$ cat src/rtl/oam_access_ctrl_if.sv
// CPU-side bus for the FE00-FEFF OAM window.
// master = CPU bus decoder, slave = oam_access_ctrl.
interface oam_access_ctrl_if;
  logic       cpu_req;
  logic       cpu_we;
  logic [7:0] cpu_addr;
  logic [7:0] cpu_wdata;
  logic [7:0] cpu_rdata;
  logic       cpu_rvalid;

  modport master (
    output cpu_req, cpu_we, cpu_addr, cpu_wdata,
    input  cpu_rdata, cpu_rvalid
  );

  modport slave (
    input  cpu_req, cpu_we, cpu_addr, cpu_wdata,
    output cpu_rdata, cpu_rvalid
  );
endinterface

$ cat src/rtl/oam_access_ctrl.sv
// OAM port owner: OAM DMA sequencer plus fixed-priority arbitration
// DMA > PPU > CPU, with Game Boy CPU lockout during DMA and PPU modes 2/3.
// Optional build macro OAM_DMA_ECHO_MIRROR_EN: DMA source pages E0-FF are
// folded onto C0-DF (echo RAM) when the page is latched.
//
// state | meaning
// ------+--------------------------------------------------------
// IDLE  | no transfer; OAM port free for PPU/CPU
// DELAY | start-up wait after dma_start, port already reserved
// RD    | source bus read of byte idx
// WR    | OAM write of byte idx with the returned source data
module oam_access_ctrl #(
  parameter int unsigned OAM_BYTES   = 160,
  parameter int unsigned START_DELAY = 4
) (
  input  logic               clk,
  input  logic               reset,
  oam_access_ctrl_if.slave   cpu,
  input  logic [1:0]         ppu_mode,
  input  logic               ppu_req,
  input  logic [7:0]         ppu_addr,
  output logic [7:0]         ppu_rdata,
  output logic               ppu_rvalid,
  input  logic               dma_start,
  input  logic [7:0]         dma_src_hi,
  output logic               dma_bus_req,
  output logic [15:0]        dma_bus_addr,
  input  logic [7:0]         dma_bus_rdata,
  output logic               dma_active,
  output logic               oam_en,
  output logic               oam_we,
  output logic [7:0]         oam_addr,
  output logic [7:0]         oam_din,
  input  logic [7:0]         oam_dout
);

  localparam int unsigned    DW       = (START_DELAY > 1) ? $clog2(START_DELAY) : 1;
  localparam logic [DW-1:0]  DLY_LOAD = DW'(START_DELAY - 1);
  localparam logic [7:0]     LAST_IDX = 8'(OAM_BYTES - 1);
  localparam logic [8:0]     OAM_LIM  = 9'(OAM_BYTES);

  typedef enum logic [1:0] {IDLE, DELAY, RD, WR} state_t;
  // Who the registered read data belongs to in the following cycle.
  typedef enum logic [1:0] {RSEL_NONE, RSEL_OAM, RSEL_FF, RSEL_ZERO} rsel_t;

  state_t         state, state_nxt;
  logic [7:0]     idx, idx_nxt;
  logic [DW-1:0]  cnt, cnt_nxt;
  logic [7:0]     src_hi, src_nxt;
  logic           dma_wr;
  logic           ppu_win;
  logic           cpu_blocked;
  logic           cpu_in_range;
  rsel_t          cpu_sel, cpu_sel_nxt;
  rsel_t          ppu_sel, ppu_sel_nxt;

  function automatic logic [7:0] map_src(input logic [7:0] page);
`ifdef OAM_DMA_ECHO_MIRROR_EN
    return (page >= 8'hE0) ? (page - 8'h20) : page;
`else
    return page;
`endif
  endfunction

  // DMA state, byte index, start-delay timer and latched source page.
  always_ff @(posedge clk) begin
    if (reset) begin
      state  <= IDLE;
      idx    <= 8'h00;
      cnt    <= '0;
      src_hi <= 8'h00;
    end else begin
      state  <= state_nxt;
      idx    <= idx_nxt;
      cnt    <= cnt_nxt;
      src_hi <= src_nxt;
    end
  end

  // DMA next state and source-bus outputs; dma_start restarts from any state.
  always_comb begin
    state_nxt    = state;
    idx_nxt      = idx;
    cnt_nxt      = cnt;
    src_nxt      = src_hi;
    dma_bus_req  = 1'b0;
    dma_bus_addr = 16'h0000;
    dma_wr       = 1'b0;
    case (state)
      IDLE: ;
      DELAY: begin
        if (cnt == '0) state_nxt = RD;
        else           cnt_nxt   = cnt - 1'b1;
      end
      RD: begin
        dma_bus_req  = ~reset;
        dma_bus_addr = reset ? 16'h0000 : {src_hi, idx};
        state_nxt    = WR;
      end
      WR: begin
        dma_wr = 1'b1;
        if (idx == LAST_IDX) begin
          state_nxt = IDLE;
        end else begin
          idx_nxt   = idx + 8'd1;
          state_nxt = RD;
        end
      end
      default: state_nxt = IDLE;
    endcase
    if (dma_start) begin
      state_nxt = DELAY;
      idx_nxt   = 8'h00;
      cnt_nxt   = DLY_LOAD;
      src_nxt   = map_src(dma_src_hi);
    end
  end

  assign dma_active   = (state != IDLE);
  assign ppu_win      = ppu_req && !dma_active;
  assign cpu_blocked  = dma_active || (ppu_mode >= 2'd2) || ppu_req;
  assign cpu_in_range = ({1'b0, cpu.cpu_addr} < OAM_LIM);

  // OAM port arbitration and next-cycle read-data ownership.
  always_comb begin
    oam_en      = 1'b0;
    oam_we      = 1'b0;
    oam_addr    = 8'h00;
    oam_din     = 8'h00;
    cpu_sel_nxt = RSEL_NONE;
    ppu_sel_nxt = RSEL_NONE;
    if (dma_wr) begin
      oam_en   = 1'b1;
      oam_we   = 1'b1;
      oam_addr = idx;
      oam_din  = dma_bus_rdata;
    end else if (ppu_win) begin
      oam_en   = 1'b1;
      oam_addr = ppu_addr;
    end else if (cpu.cpu_req && !cpu_blocked && cpu_in_range) begin
      oam_en   = 1'b1;
      oam_we   = cpu.cpu_we;
      oam_addr = cpu.cpu_addr;
      oam_din  = cpu.cpu_we ? cpu.cpu_wdata : 8'h00;
    end
    if (ppu_req) ppu_sel_nxt = dma_active ? RSEL_FF : RSEL_OAM;
    if (cpu.cpu_req && !cpu.cpu_we) begin
      if (cpu_blocked)        cpu_sel_nxt = RSEL_FF;
      else if (!cpu_in_range) cpu_sel_nxt = RSEL_ZERO;
      else                    cpu_sel_nxt = RSEL_OAM;
    end
    // A reset in the middle of a transfer must not let the pending write land.
    if (reset) begin
      oam_en   = 1'b0;
      oam_we   = 1'b0;
      oam_addr = 8'h00;
      oam_din  = 8'h00;
    end
  end

  // Last-reader tags: oam_dout is forwarded only to the requester that owns it.
  always_ff @(posedge clk) begin
    if (reset) begin
      cpu_sel <= RSEL_NONE;
      ppu_sel <= RSEL_NONE;
    end else begin
      cpu_sel <= cpu_sel_nxt;
      ppu_sel <= ppu_sel_nxt;
    end
  end

  assign cpu.cpu_rvalid = (cpu_sel != RSEL_NONE);
  assign cpu.cpu_rdata  = (cpu_sel == RSEL_OAM) ? oam_dout :
                          (cpu_sel == RSEL_FF)  ? 8'hFF    : 8'h00;
  assign ppu_rvalid     = (ppu_sel != RSEL_NONE);
  assign ppu_rdata      = (ppu_sel == RSEL_OAM) ? oam_dout :
                          (ppu_sel == RSEL_FF)  ? 8'hFF    : 8'h00;

endmodule

$ cat src/flat_wrapper.sv
// flat-port wrapper written by rule: the top's interface ports become plain ports
module oam_access_ctrl_flat 
#(
  parameter int unsigned OAM_BYTES   = 160,
  parameter int unsigned START_DELAY = 4
)
  (clk, reset, ppu_mode, ppu_req, ppu_addr, ppu_rdata, ppu_rvalid, dma_start, dma_src_hi, dma_bus_req, dma_bus_addr, dma_bus_rdata, dma_active, oam_en, oam_we, oam_addr, oam_din, oam_dout, cpu_cpu_req, cpu_cpu_we, cpu_cpu_addr, cpu_cpu_wdata, cpu_cpu_rdata, cpu_cpu_rvalid);
  oam_access_ctrl_if cpu_i ();
  input  logic clk;
  input  logic reset;
  input  logic [1:0] ppu_mode;
  input  logic ppu_req;
  input  logic [7:0] ppu_addr;
  output logic [7:0] ppu_rdata;
  output logic ppu_rvalid;
  input  logic dma_start;
  input  logic [7:0] dma_src_hi;
  output logic dma_bus_req;
  output logic [15:0] dma_bus_addr;
  input  logic [7:0] dma_bus_rdata;
  output logic dma_active;
  output logic oam_en;
  output logic oam_we;
  output logic [7:0] oam_addr;
  output logic [7:0] oam_din;
  input  logic [7:0] oam_dout;
  input wire logic [$bits(cpu_i.cpu_req)-1:0] cpu_cpu_req;
  input wire logic [$bits(cpu_i.cpu_we)-1:0] cpu_cpu_we;
  input wire logic [$bits(cpu_i.cpu_addr)-1:0] cpu_cpu_addr;
  input wire logic [$bits(cpu_i.cpu_wdata)-1:0] cpu_cpu_wdata;
  output wire logic [$bits(cpu_i.cpu_rdata)-1:0] cpu_cpu_rdata;
  output wire logic [$bits(cpu_i.cpu_rvalid)-1:0] cpu_cpu_rvalid;
  assign cpu_i.cpu_req = cpu_cpu_req;
  assign cpu_i.cpu_we = cpu_cpu_we;
  assign cpu_i.cpu_addr = cpu_cpu_addr;
  assign cpu_i.cpu_wdata = cpu_cpu_wdata;
  assign cpu_cpu_rdata = cpu_i.cpu_rdata;
  assign cpu_cpu_rvalid = cpu_i.cpu_rvalid;
  oam_access_ctrl #(.OAM_BYTES(OAM_BYTES), .START_DELAY(START_DELAY)) u_core (.clk(clk), .reset(reset), .cpu(cpu_i), .ppu_mode(ppu_mode), .ppu_req(ppu_req), .ppu_addr(ppu_addr), .ppu_rdata(ppu_rdata), .ppu_rvalid(ppu_rvalid), .dma_start(dma_start), .dma_src_hi(dma_src_hi), .dma_bus_req(dma_bus_req), .dma_bus_addr(dma_bus_addr), .dma_bus_rdata(dma_bus_rdata), .dma_active(dma_active), .oam_en(oam_en), .oam_we(oam_we), .oam_addr(oam_addr), .oam_din(oam_din), .oam_dout(oam_dout));
endmodule
$ cat config.mk
export PLATFORM = ihp-sg13g2
export DESIGN_NAME = oam_access_ctrl_flat
export DESIGN_NICKNAME = d
export VERILOG_FILES = /design/src/rtl/oam_access_ctrl_if.sv /design/src/rtl/oam_access_ctrl.sv /design/src/flat_wrapper.sv
export SDC_FILE = /design/constraint.sdc
export NUM_CORES = 1
export LEC_CHECK = 0
export BUFFER_PORTS_ARGS = -buffer_cell sg13g2_buf_2
export CAP_MARGIN = 5
export CORE_ASPECT_RATIO = 1.25
export CORE_MARGIN = 24
export CORE_UTILIZATION = 40
export CTS_BUF_LIST = sg13g2_buf_16
export CTS_CLUSTER_SIZE = 5
export DETAILED_ROUTE_END_ITERATION = 10
export GPL_ROUTABILITY_DRIVEN = 0
export PLACE_DENSITY = 0.72
export SYNTH_ARGS = -nofsm -noshare
export SYNTH_HDL_FRONTEND = slang
export SYNTH_SLANG_ARGS = --single-unit
$ cat constraint.sdc
create_clock -name clk -period 1.7 [get_ports clk]
set_input_delay 0.085 -clock clk [delete_from_list [all_inputs] [get_ports clk]]
set_output_delay 0.085 -clock clk [all_outputs]
set_load 0.01 [all_outputs]
## After elaboration in Yosys (flattened, before gate mapping)

Index checks and enable logic that the tools add are counted.

- Register bits: 24
- Input port bits: 56
- Output and inout bits: 54
- Logic and storage cells: 86

- Add/subtract/negate cells: 2
- Order comparisons: 2
- Equal/unequal tests: 11
- Mux-type cells: 35
- Bitwise gates (word level): 4
- Reductions and logical operators: 24

Operators by type and width:

| kind | count |
|---|---|
| 2-to-1 mux 8 bit | 13 |
| 2-to-1 mux 16 bit | 2 |
| 2-to-1 mux 2 bit | 8 |
| 2-to-1 mux 1 bit | 11 |
| adder 8 x 1 -> 8 bit, second input constant | 1 |
| == test 2 bit, second input constant | 4 |
| == test 8 bit, second input constant | 1 |
| < comparator 8 bit, second input constant | 1 |
| AND reduction 2 bit | 4 |
| nonzero test 2 bit | 4 |
| == test 2 x 1 -> 1 bit, second input constant | 3 |
| one-hot mux 2 bit (3 select lines) | 1 |
| OR reduction 2 bit | 3 |
| logical AND 1 bit | 4 |
| NOT 1 bit | 4 |
| nonzero test 4 bit | 1 |
| zero test 1 bit | 3 |
| inequality test 3 x 2 -> 1 bit, second input constant | 1 |
| nonzero test 3 bit | 1 |
| OR reduction 3 bit | 1 |
| greater-or-equal comparator 2 bit, second input constant | 1 |
| zero test 2 bit | 1 |
| logical OR 1 bit | 2 |
| inequality test 2 x 1 -> 1 bit, second input constant | 1 |
| 2 further kinds | 2 |

## Longest topological paths before layout

Gate-level depths: netlist (run 1).

- Depth after elaboration: 10
- Mapped depth: 6
- Mapped depth without buffers: 4

## Worst setup path before layout (run 1)

No wires, ideal clock.

- Kind: reg-to-output
- From: reg u_core.state[1]
- To: out oam_din[0]
- Arrival: 0.925 ns
- Required time: 1.615 ns
- Setup slack: 0.690 ns
- Cell stages (with the launch flop): 7
- Buffers on the path: 2
- Path through: dfrbpq_1 nor4_2 and3_1 buf_8 and2_2 buf_8 a21o_1

- Longest elaborated chain between the ends: 10
- Elaborated cells between the ends (all ways): 14
- Classes of those cells: eq/ne (1); mux (5); reduce/logical (8)

RTL lines:

| item | RTL line | RTL |
|---|---|---|
| start: declaration | oam_access_ctrl.sv:46 | `state_t state, state_nxt;` |
| start signal: assignment | oam_access_ctrl.sv:73 | `state <= state_nxt;` |
| nonzero test 2 bit | oam_access_ctrl.sv:119 | `assign dma_active = (state != IDLE);` |
| logical OR 1 bit (2 in series) | oam_access_ctrl.sv:121 | `assign cpu_blocked = dma_active \|\| (ppu_mode >= 2'd2) \|\| ppu_req;` |
| zero test 1 bit | oam_access_ctrl.sv:140 | `end else if (cpu.cpu_req && !cpu_blocked && cpu_in_range) begin` |
| logical AND 1 bit (2 in series) | oam_access_ctrl.sv:140 |  |
| 2-to-1 mux 8 bit | oam_access_ctrl.sv:140 |  |
| 2-to-1 mux 8 bit | oam_access_ctrl.sv:137 | `end else if (ppu_win) begin` |
| 2-to-1 mux 8 bit * | oam_access_ctrl.sv:132 | `if (dma_wr) begin` |
| 2-to-1 mux 8 bit * | oam_access_ctrl.sv:153 | `if (reset) begin` |
| end: declaration | flat_wrapper.sv:25 | `output logic [7:0] oam_din;` |

Mark *: on every way between the ends. The rest lies on a longest branch, timed or not.

## Worst setup path in the final report (run 1)

- From: reg u_core.state[1]
- To: out oam_din[5]

Same word-level chain as after synthesis.

==> results.toml, run 1 <==
[clock_network]
cts_root_buf = "buf_16"
clock-sinks = 24
cts_setup_buffers = 0
cts_tree = "done"
post_cts_resize_count = 0
numCtsBuffers = 5
htreeDepth = 2
clk_pin_slew_worst_paths_ps = 20
cts_hold_buf = 0
clock_latency_ps = 140
cts_buffer_depth = 2

[placement]
io_buffers = 108
dpl-instance-area_um2 = 4160
dp_hpwl_mm = 7.430

[worst_setup_path]
reg2reg_depth = 6
cp.arrival_ps = 1370
critPathLaunchType = "register"
crit-reg2reg-launch = "u_core.state[0]$_SDFFE_PP0P_"
r2r_slack_ps = 480
path_class = "register to output pin"
required_ps = 1620
endpoint_kind = "output pin"
rr_endpoint = "u_core.idx[7]$_SDFFE_PP0P_"
cp-startpoint = "u_core.state[1]$_SDFFE_PP0P_"
crit_end = "oam_din[5]"
worstPathMaxFanout = 8

[drt]
firstDrtPassIters = 4
drt-total-wl_mm = 8.668
dr.first_iter.drc_count = 98
via_count = 1808
routed_via_density = 5.107
antenna_left = 0
drc = 0
wl_per_cell_um = 24.49

[layout]
area_growth_pct = 43.59
multi_input_area_um2 = 1711
diodes = 0
register_area_um2 = 1176
final_cell_area_um2 = 4387
fin_nets = 412
fillers = 424
drive_gt1_share_pct = 33.33
final_common_cell = "buf_2"
layout_common_cells = "buf_2 (108), and2_1 (31), a21oi_1 (29)"

[synthesis]
synth_cell_type_count = 29
yosysWarnings = 1
ys_ff_latch = 24
syn_inst = 217
yosysSeqAreaShare_pct = 38.48
syn_area_um2 = 3055
syn_area_per_cell_um2 = 14.08

[sta]
slew_headroom_pct = 87.55
layout_min_cycle_time_ps = 1454
worst_slew_pin_slew_ps = 312.2
finalHoldViolations = 0
drv_fanout = 0
fin_crit_sh_pct = 85.55
finClkSkew_ps = 1.320
rsz0062_at_grt = "no"
max_freq_ghz = 0.6876
finalSetupViolCount = 0
tns_ps = 0
drv_slew = 0

[floorplanning]
nWellTaps = 0
num_io_pins = 110
start_util_pct = 41.58
die_h_um = 145.7
row_count = 25
die_width_um = 126.2
coreArea_um2 = 7348
die-area_um2 = 18380

[power]
irDropWorstVdd_mv = 3.535
share_seq_of_total_power_pct = 51.0
combPwrFrac_pct = 10.8
switching_share_pct = 16.69
power_density_nw_per_um2 = 355.6
switchingPower_w = 0.0002604
leakage_nw = 209.3
p_int_w = 0.001300
power.share.clock_pct = 38.2

[outcome]
status = "finished clean"

[min_path]
hp-class = "input pin to register"

[grt]
overflow = 0
grt_max_degree = 9
antenna_found_initial = 0
grtUsageTotal_pct = 6.354
first_global_vias = 1770
grt_pass1_wl_mm = 12.61

[run]
drv_cap = 0
-- cell usage after synthesis --
cell	instances	share of area (%)
a22oi_1	8	2.8
buf_8	2	1.5
and3_1	3	1.2
tiehi	1	0.24
nor3_1	5	1.5
a21oi_1	29	8.6
and2_1	31	9.2
a21o_1	26	11
o21ai_1	5	1.5
and2_2	1	0.36
nand2_1	26	6.2
nand2b_1	3	0.89
and4_1	2	0.95
or2_2	1	0.36
nand3b_1	2	0.83
or2_1	3	0.89
buf_1	6	1.4
nand4_1	2	0.71
nor2_1	7	1.7
nor4_2	1	0.71
buf_4	2	0.95
nor3_2	1	0.53
dfrbpq_1	24	38
nor2b_1	14	4.2
and4_2	1	0.53
xor2_1	2	0.95
buf_2	1	0.30
nand3_1	2	0.59
inv_1	6	1.1
-- metal layers --
| metal | vias up | global-route usage, % | routed length, µm |
|---|---|---|---|
| Metal3 | 18 | 8.883 | 3482 |
| Metal4 | 0 | 0 | 144 |
| Metal2 | 778 | 17.48 | 5041 |
| Metal5 | - | 0 | 0 |
| Metal1 | 1012 | - | - |
-- power groups by stage --
stage	sequential, W	clock [W]	combinational [W]
floorplan	0.000799	0	0.0000840
global placement	0.000801	0	0.000167
detailed placement	0.000801	0	0.000169
CTS	0.000796	0.000611	0.000170
global route	0.000797	0.000628	0.000188
finish	0.000796	0.000596	0.000169
-- flip-flops by register name, summed over array words and instances, names as in the netlist --
name,flops
u_core.src_hi,8
u_core.cnt,2
u_core.state,2
u_core.idx,8
u_core.ppu_sel,2
u_core.cpu_sel,2
-- metrics by stage --
| stage | hold WS [ps] | util [%] | instances | setup slack (ps) | power, W |
|---|---|---|---|---|---|
| finish | 122.9 | 59.70 | 354 | 245.6 | 0.001560 |
| global route | 117.5 | 59.70 | 354 | 88.65 | 0.001612 |
| CTS | 112.2 | 59.70 | 354 | 222.7 | 0.001576 |
| detailed placement | 263.6 | 56.62 | 349 | 386.0 | 0.0009698 |
| global placement | 256.4 | 56.62 | 349 | 406.3 | 0.0009674 |
| floorplan | 182.7 | - | 240 | 689.6 | 0.0008826 |
-- cell families after synthesis --
| logic type | after synthesis | share of synthesized area [%] |
|---|---|---|
| AOI/OAI and AO/OA | 68 | 23.75 |
| xor gates and xnor gates | 2 | 0.9502 |
| buffers and inverters | 17 | 5.286 |
| DFF | 24 | 38.48 |
| other | 1 | 0.2376 |
| and+or+nand+nor | 105 | 31.30 |
-- worst min path at each step --
stage | start | end | slack [ps] | cells past startpoint
floorplan | ppu_req | u_core.ppu_sel[1]$_SDFF_PP0_ | 180 | 2
detailed placement | dma_src_hi[7] | u_core.src_hi[7]$_SDFFE_PP0P_ | 260 | 3
global route | dma_src_hi[7] | u_core.src_hi[7]$_SDFFE_PP0P_ | 120 | 3
CTS | dma_src_hi[7] | u_core.src_hi[7]$_SDFFE_PP0P_ | 110 | 3
finish | dma_src_hi[7] | u_core.src_hi[7]$_SDFFE_PP0P_ | 120 | 3
global placement | dma_src_hi[7] | u_core.src_hi[7]$_SDFFE_PP0P_ | 260 | 3
-- area by class of cell --
cell class	count	area share, %
tie	24	3.970
clock buffer	5	5.170
timing repair buffer	120	24.32
inverter	6	0.7444
multi-input combinational	175	39.00
sequential	24	26.80
-- worst max-delay path, stage by stage (launching register included) --
cell and delay [ps]:
dfrbpq_1 220, nor4_2 220, and3_1 280, and2_2 150, buf_1 140, a21o_1 140, buf_2 80
(Power assumes the default switching activity.)
==> inputs of run 2 (changes only) <==
--- a/config.mk
+++ b/config.mk
@@ -14,7 +14,7 @@
 export CTS_CLUSTER_SIZE = 5
 export DETAILED_ROUTE_END_ITERATION = 10
 export GPL_ROUTABILITY_DRIVEN = 0
-export PLACE_DENSITY = 0.72
+export PLACE_DENSITY = 0.71
 export SYNTH_ARGS = -nofsm -noshare
 export SYNTH_HDL_FRONTEND = slang
 export SYNTH_SLANG_ARGS = --single-unit
==> constraint.sdc (replaced) <==
create_clock -name clk -period 1.25 [get_ports clk]
set_input_delay 0.0625 -clock clk [delete_from_list [all_inputs] [get_ports clk]]
set_output_delay 0.0625 -clock clk [all_outputs]
set_load 0.01 [all_outputs]
==> run 2 against run 1 <==
Against the previous run:
- sequential share of layout area shrank 0.30 points
- critical path depth is the same
- global-route usage grew 0.14 points
- register-to-register slack lost 260 ps
- flip-flop and latch count is the same
- core utilization grew 0.77 points
- sequential power grew 36%
- die area is the same
- via count grew 1.2%
- final cell count grew 1.7%
- power grew 36%
==> results.toml, run 2 (synthesized netlist as in run 1, its figures left out) <==
[outcome]
status = "finished clean"

[clock_network]
cts_buffer_depth = 2
numCtsBuffers = 5
clock-sinks = 24
cts_hold_buf = 0
cts_root_buf = "buf_16"
htreeDepth = 2
cts_tree = "done"
clock_latency_ps = 130
clk_pin_slew_worst_paths_ps = 20

[sta]
layout_min_cycle_time_ps = 1130
max_freq_ghz = 0.8849
slew_headroom_pct = 87.49
finalHoldViolations = 0
finalSetupViolCount = 0
worst_slew_pin_slew_ps = 313.6
rsz0062_at_grt = "no"
drv_fanout = 0
fin_crit_sh_pct = 90.41
finClkSkew_ps = 0.4886
tns_ps = 0
layout_setup_ws_ps = 119.9
drv_slew = 0

[layout]
reg_top3 = "u_core.idx (8), u_core.src_hi (8)"
fin_nets = 418
layout_common_cells = "buf_2 (114), and2_1 (31), a21oi_1 (29)"
fin_cells = 360
diodes = 0
final_common_cell = "buf_2"
drive_gt1_share_pct = 34.72
area_growth_pct = 45.43

[placement]
dp_hpwl_mm = 7.633
dp_slack_ps = 131.6
dp.cells = 354
io_buffers = 108

[drt]
antenna_left = 0
via_count = 1830
routed-wl-metal3_mm = 3.562
routed_via_density = 5.083
drc = 0
dr.first_iter.drc_count = 131
wl_metal2_mm = 5.188
wl_per_cell_um = 24.73
firstDrtPassIters = 4
routed-wl-metal4_um = 151
drt-total-wl_mm = 8.902

[power]
leakage_nw = 205.0
power_density_nw_per_um2 = 476.9
irDropWorstVdd_mv = 5.048

[worst_setup_path]
slowest_stage = "dfrbpq_2"
crit_top_cell = "buf_2"
slowest_delay_ps = 210
path_class = "register to output pin"
worstPathMaxFanout = 7
cp.arrival_ps = 1070
endpoint_kind = "output pin"
path_cells = "nor4_2 -> and3_1 -> and2_2 -> buf_2 -> a21o_1 -> buf_2"
critPathLaunchType = "register"
required_ps = 1190

[floorplanning]
die-area_um2 = 18380
die_h_um = 145.7
row_count = 25
coreArea_um2 = 7348
num_io_pins = 110
nWellTaps = 0
die_width_um = 126.2
start_util_pct = 41.58

[grt]
first_global_vias = 1801
grt_max_degree = 9
grt_use_metal4_pct = 0.2001
overflow = 0
grtUsageTotal_pct = 6.497
grtUsagemetal3_pct = 9.196
metal2_usage_pct = 17.53
antenna_found_initial = 0
grt_pass1_wl_mm = 12.96
busiest_layer = "Metal2"

[run]
drv_cap = 0

[min_path]
hp-class = "input pin to register"
-- run 2: cell count changes in the layout (fill, tap and decap cells not counted), sizes merged --
cell,delta
buf,+6
-- run 2: worst paths after layout --
path,startpoint,endpoint,slack (ps),cells past startpoint
worst max-delay path,u_core.state[1]$_SDFFE_PP0P_,oam_din[4],120,6
worst min-delay path,dma_src_hi[6],u_core.src_hi[6]$_SDFFE_PP0P_,100,3
worst max register to register,u_core.state[0]$_SDFFE_PP0P_,u_core.idx[5]$_SDFFE_PP0P_,220,5
worst min register to register,u_core.src_hi[7]$_SDFFE_PP0P_,u_core.src_hi[7]$_SDFFE_PP0P_,300,2
-- run 2: stage by stage --
| step | total power (W) | utilization (%) | hold WS [ps] | cell area, µm² |
|---|---|---|---|---|
| final | 0.002119 | 60.47 | 103.6 | 4443 |
| after global routing | 0.002193 | 60.47 | 105.5 | 4443 |
| after CTS | 0.002132 | 60.30 | 92.49 | 4431 |
| after detailed placement | 0.001324 | 57.11 | 241.6 | 4197 |
| after global placement | 0.001319 | 57.11 | 235.3 | 4197 |
| after floorplan | 0.001200 | - | 160.2 | 3222 |
-- run 2: timing repair --
action | CTS | global route
setup buffers | 1 | 0
setup endpoints to repair | 11 | 12
gates resized for setup | 0 | 7
pin swaps | 1 | 0
-- run 2: layout make-up --
type	count	area (µm²)
tie cells	24	174.2
clock buffers	5	226.8
inverters	6	32.66
repair buffers	126	1121
multi-input cells	175	1711
flip-flops and latches	24	1178
fillers	426	2905
-- run 2: critical path: cells and delay by family, from the launching register on --
kind / cells / cell delay (ps)
buffers and inverters: 2 / 190
AOI/OAI and AO/OA: 1 / 110
DFF: 1 / 210
and+or+nand+nor: 3 / 420
-- run 2: metal layers --
layer	vias to the layer above	share of wire (%)
Metal5	-	0
Metal1	1027	-
Metal2	774	58
Metal3	29	40
Metal4	0	1.7
-- run 2: where the power goes --
group          total [W]  switching, W  internal, W
registers        0.00108     0.0000105      0.00107
logic           0.000237      0.000119     0.000118
clock network   0.000800      0.000218     0.000582
total            0.00212      0.000348      0.00177
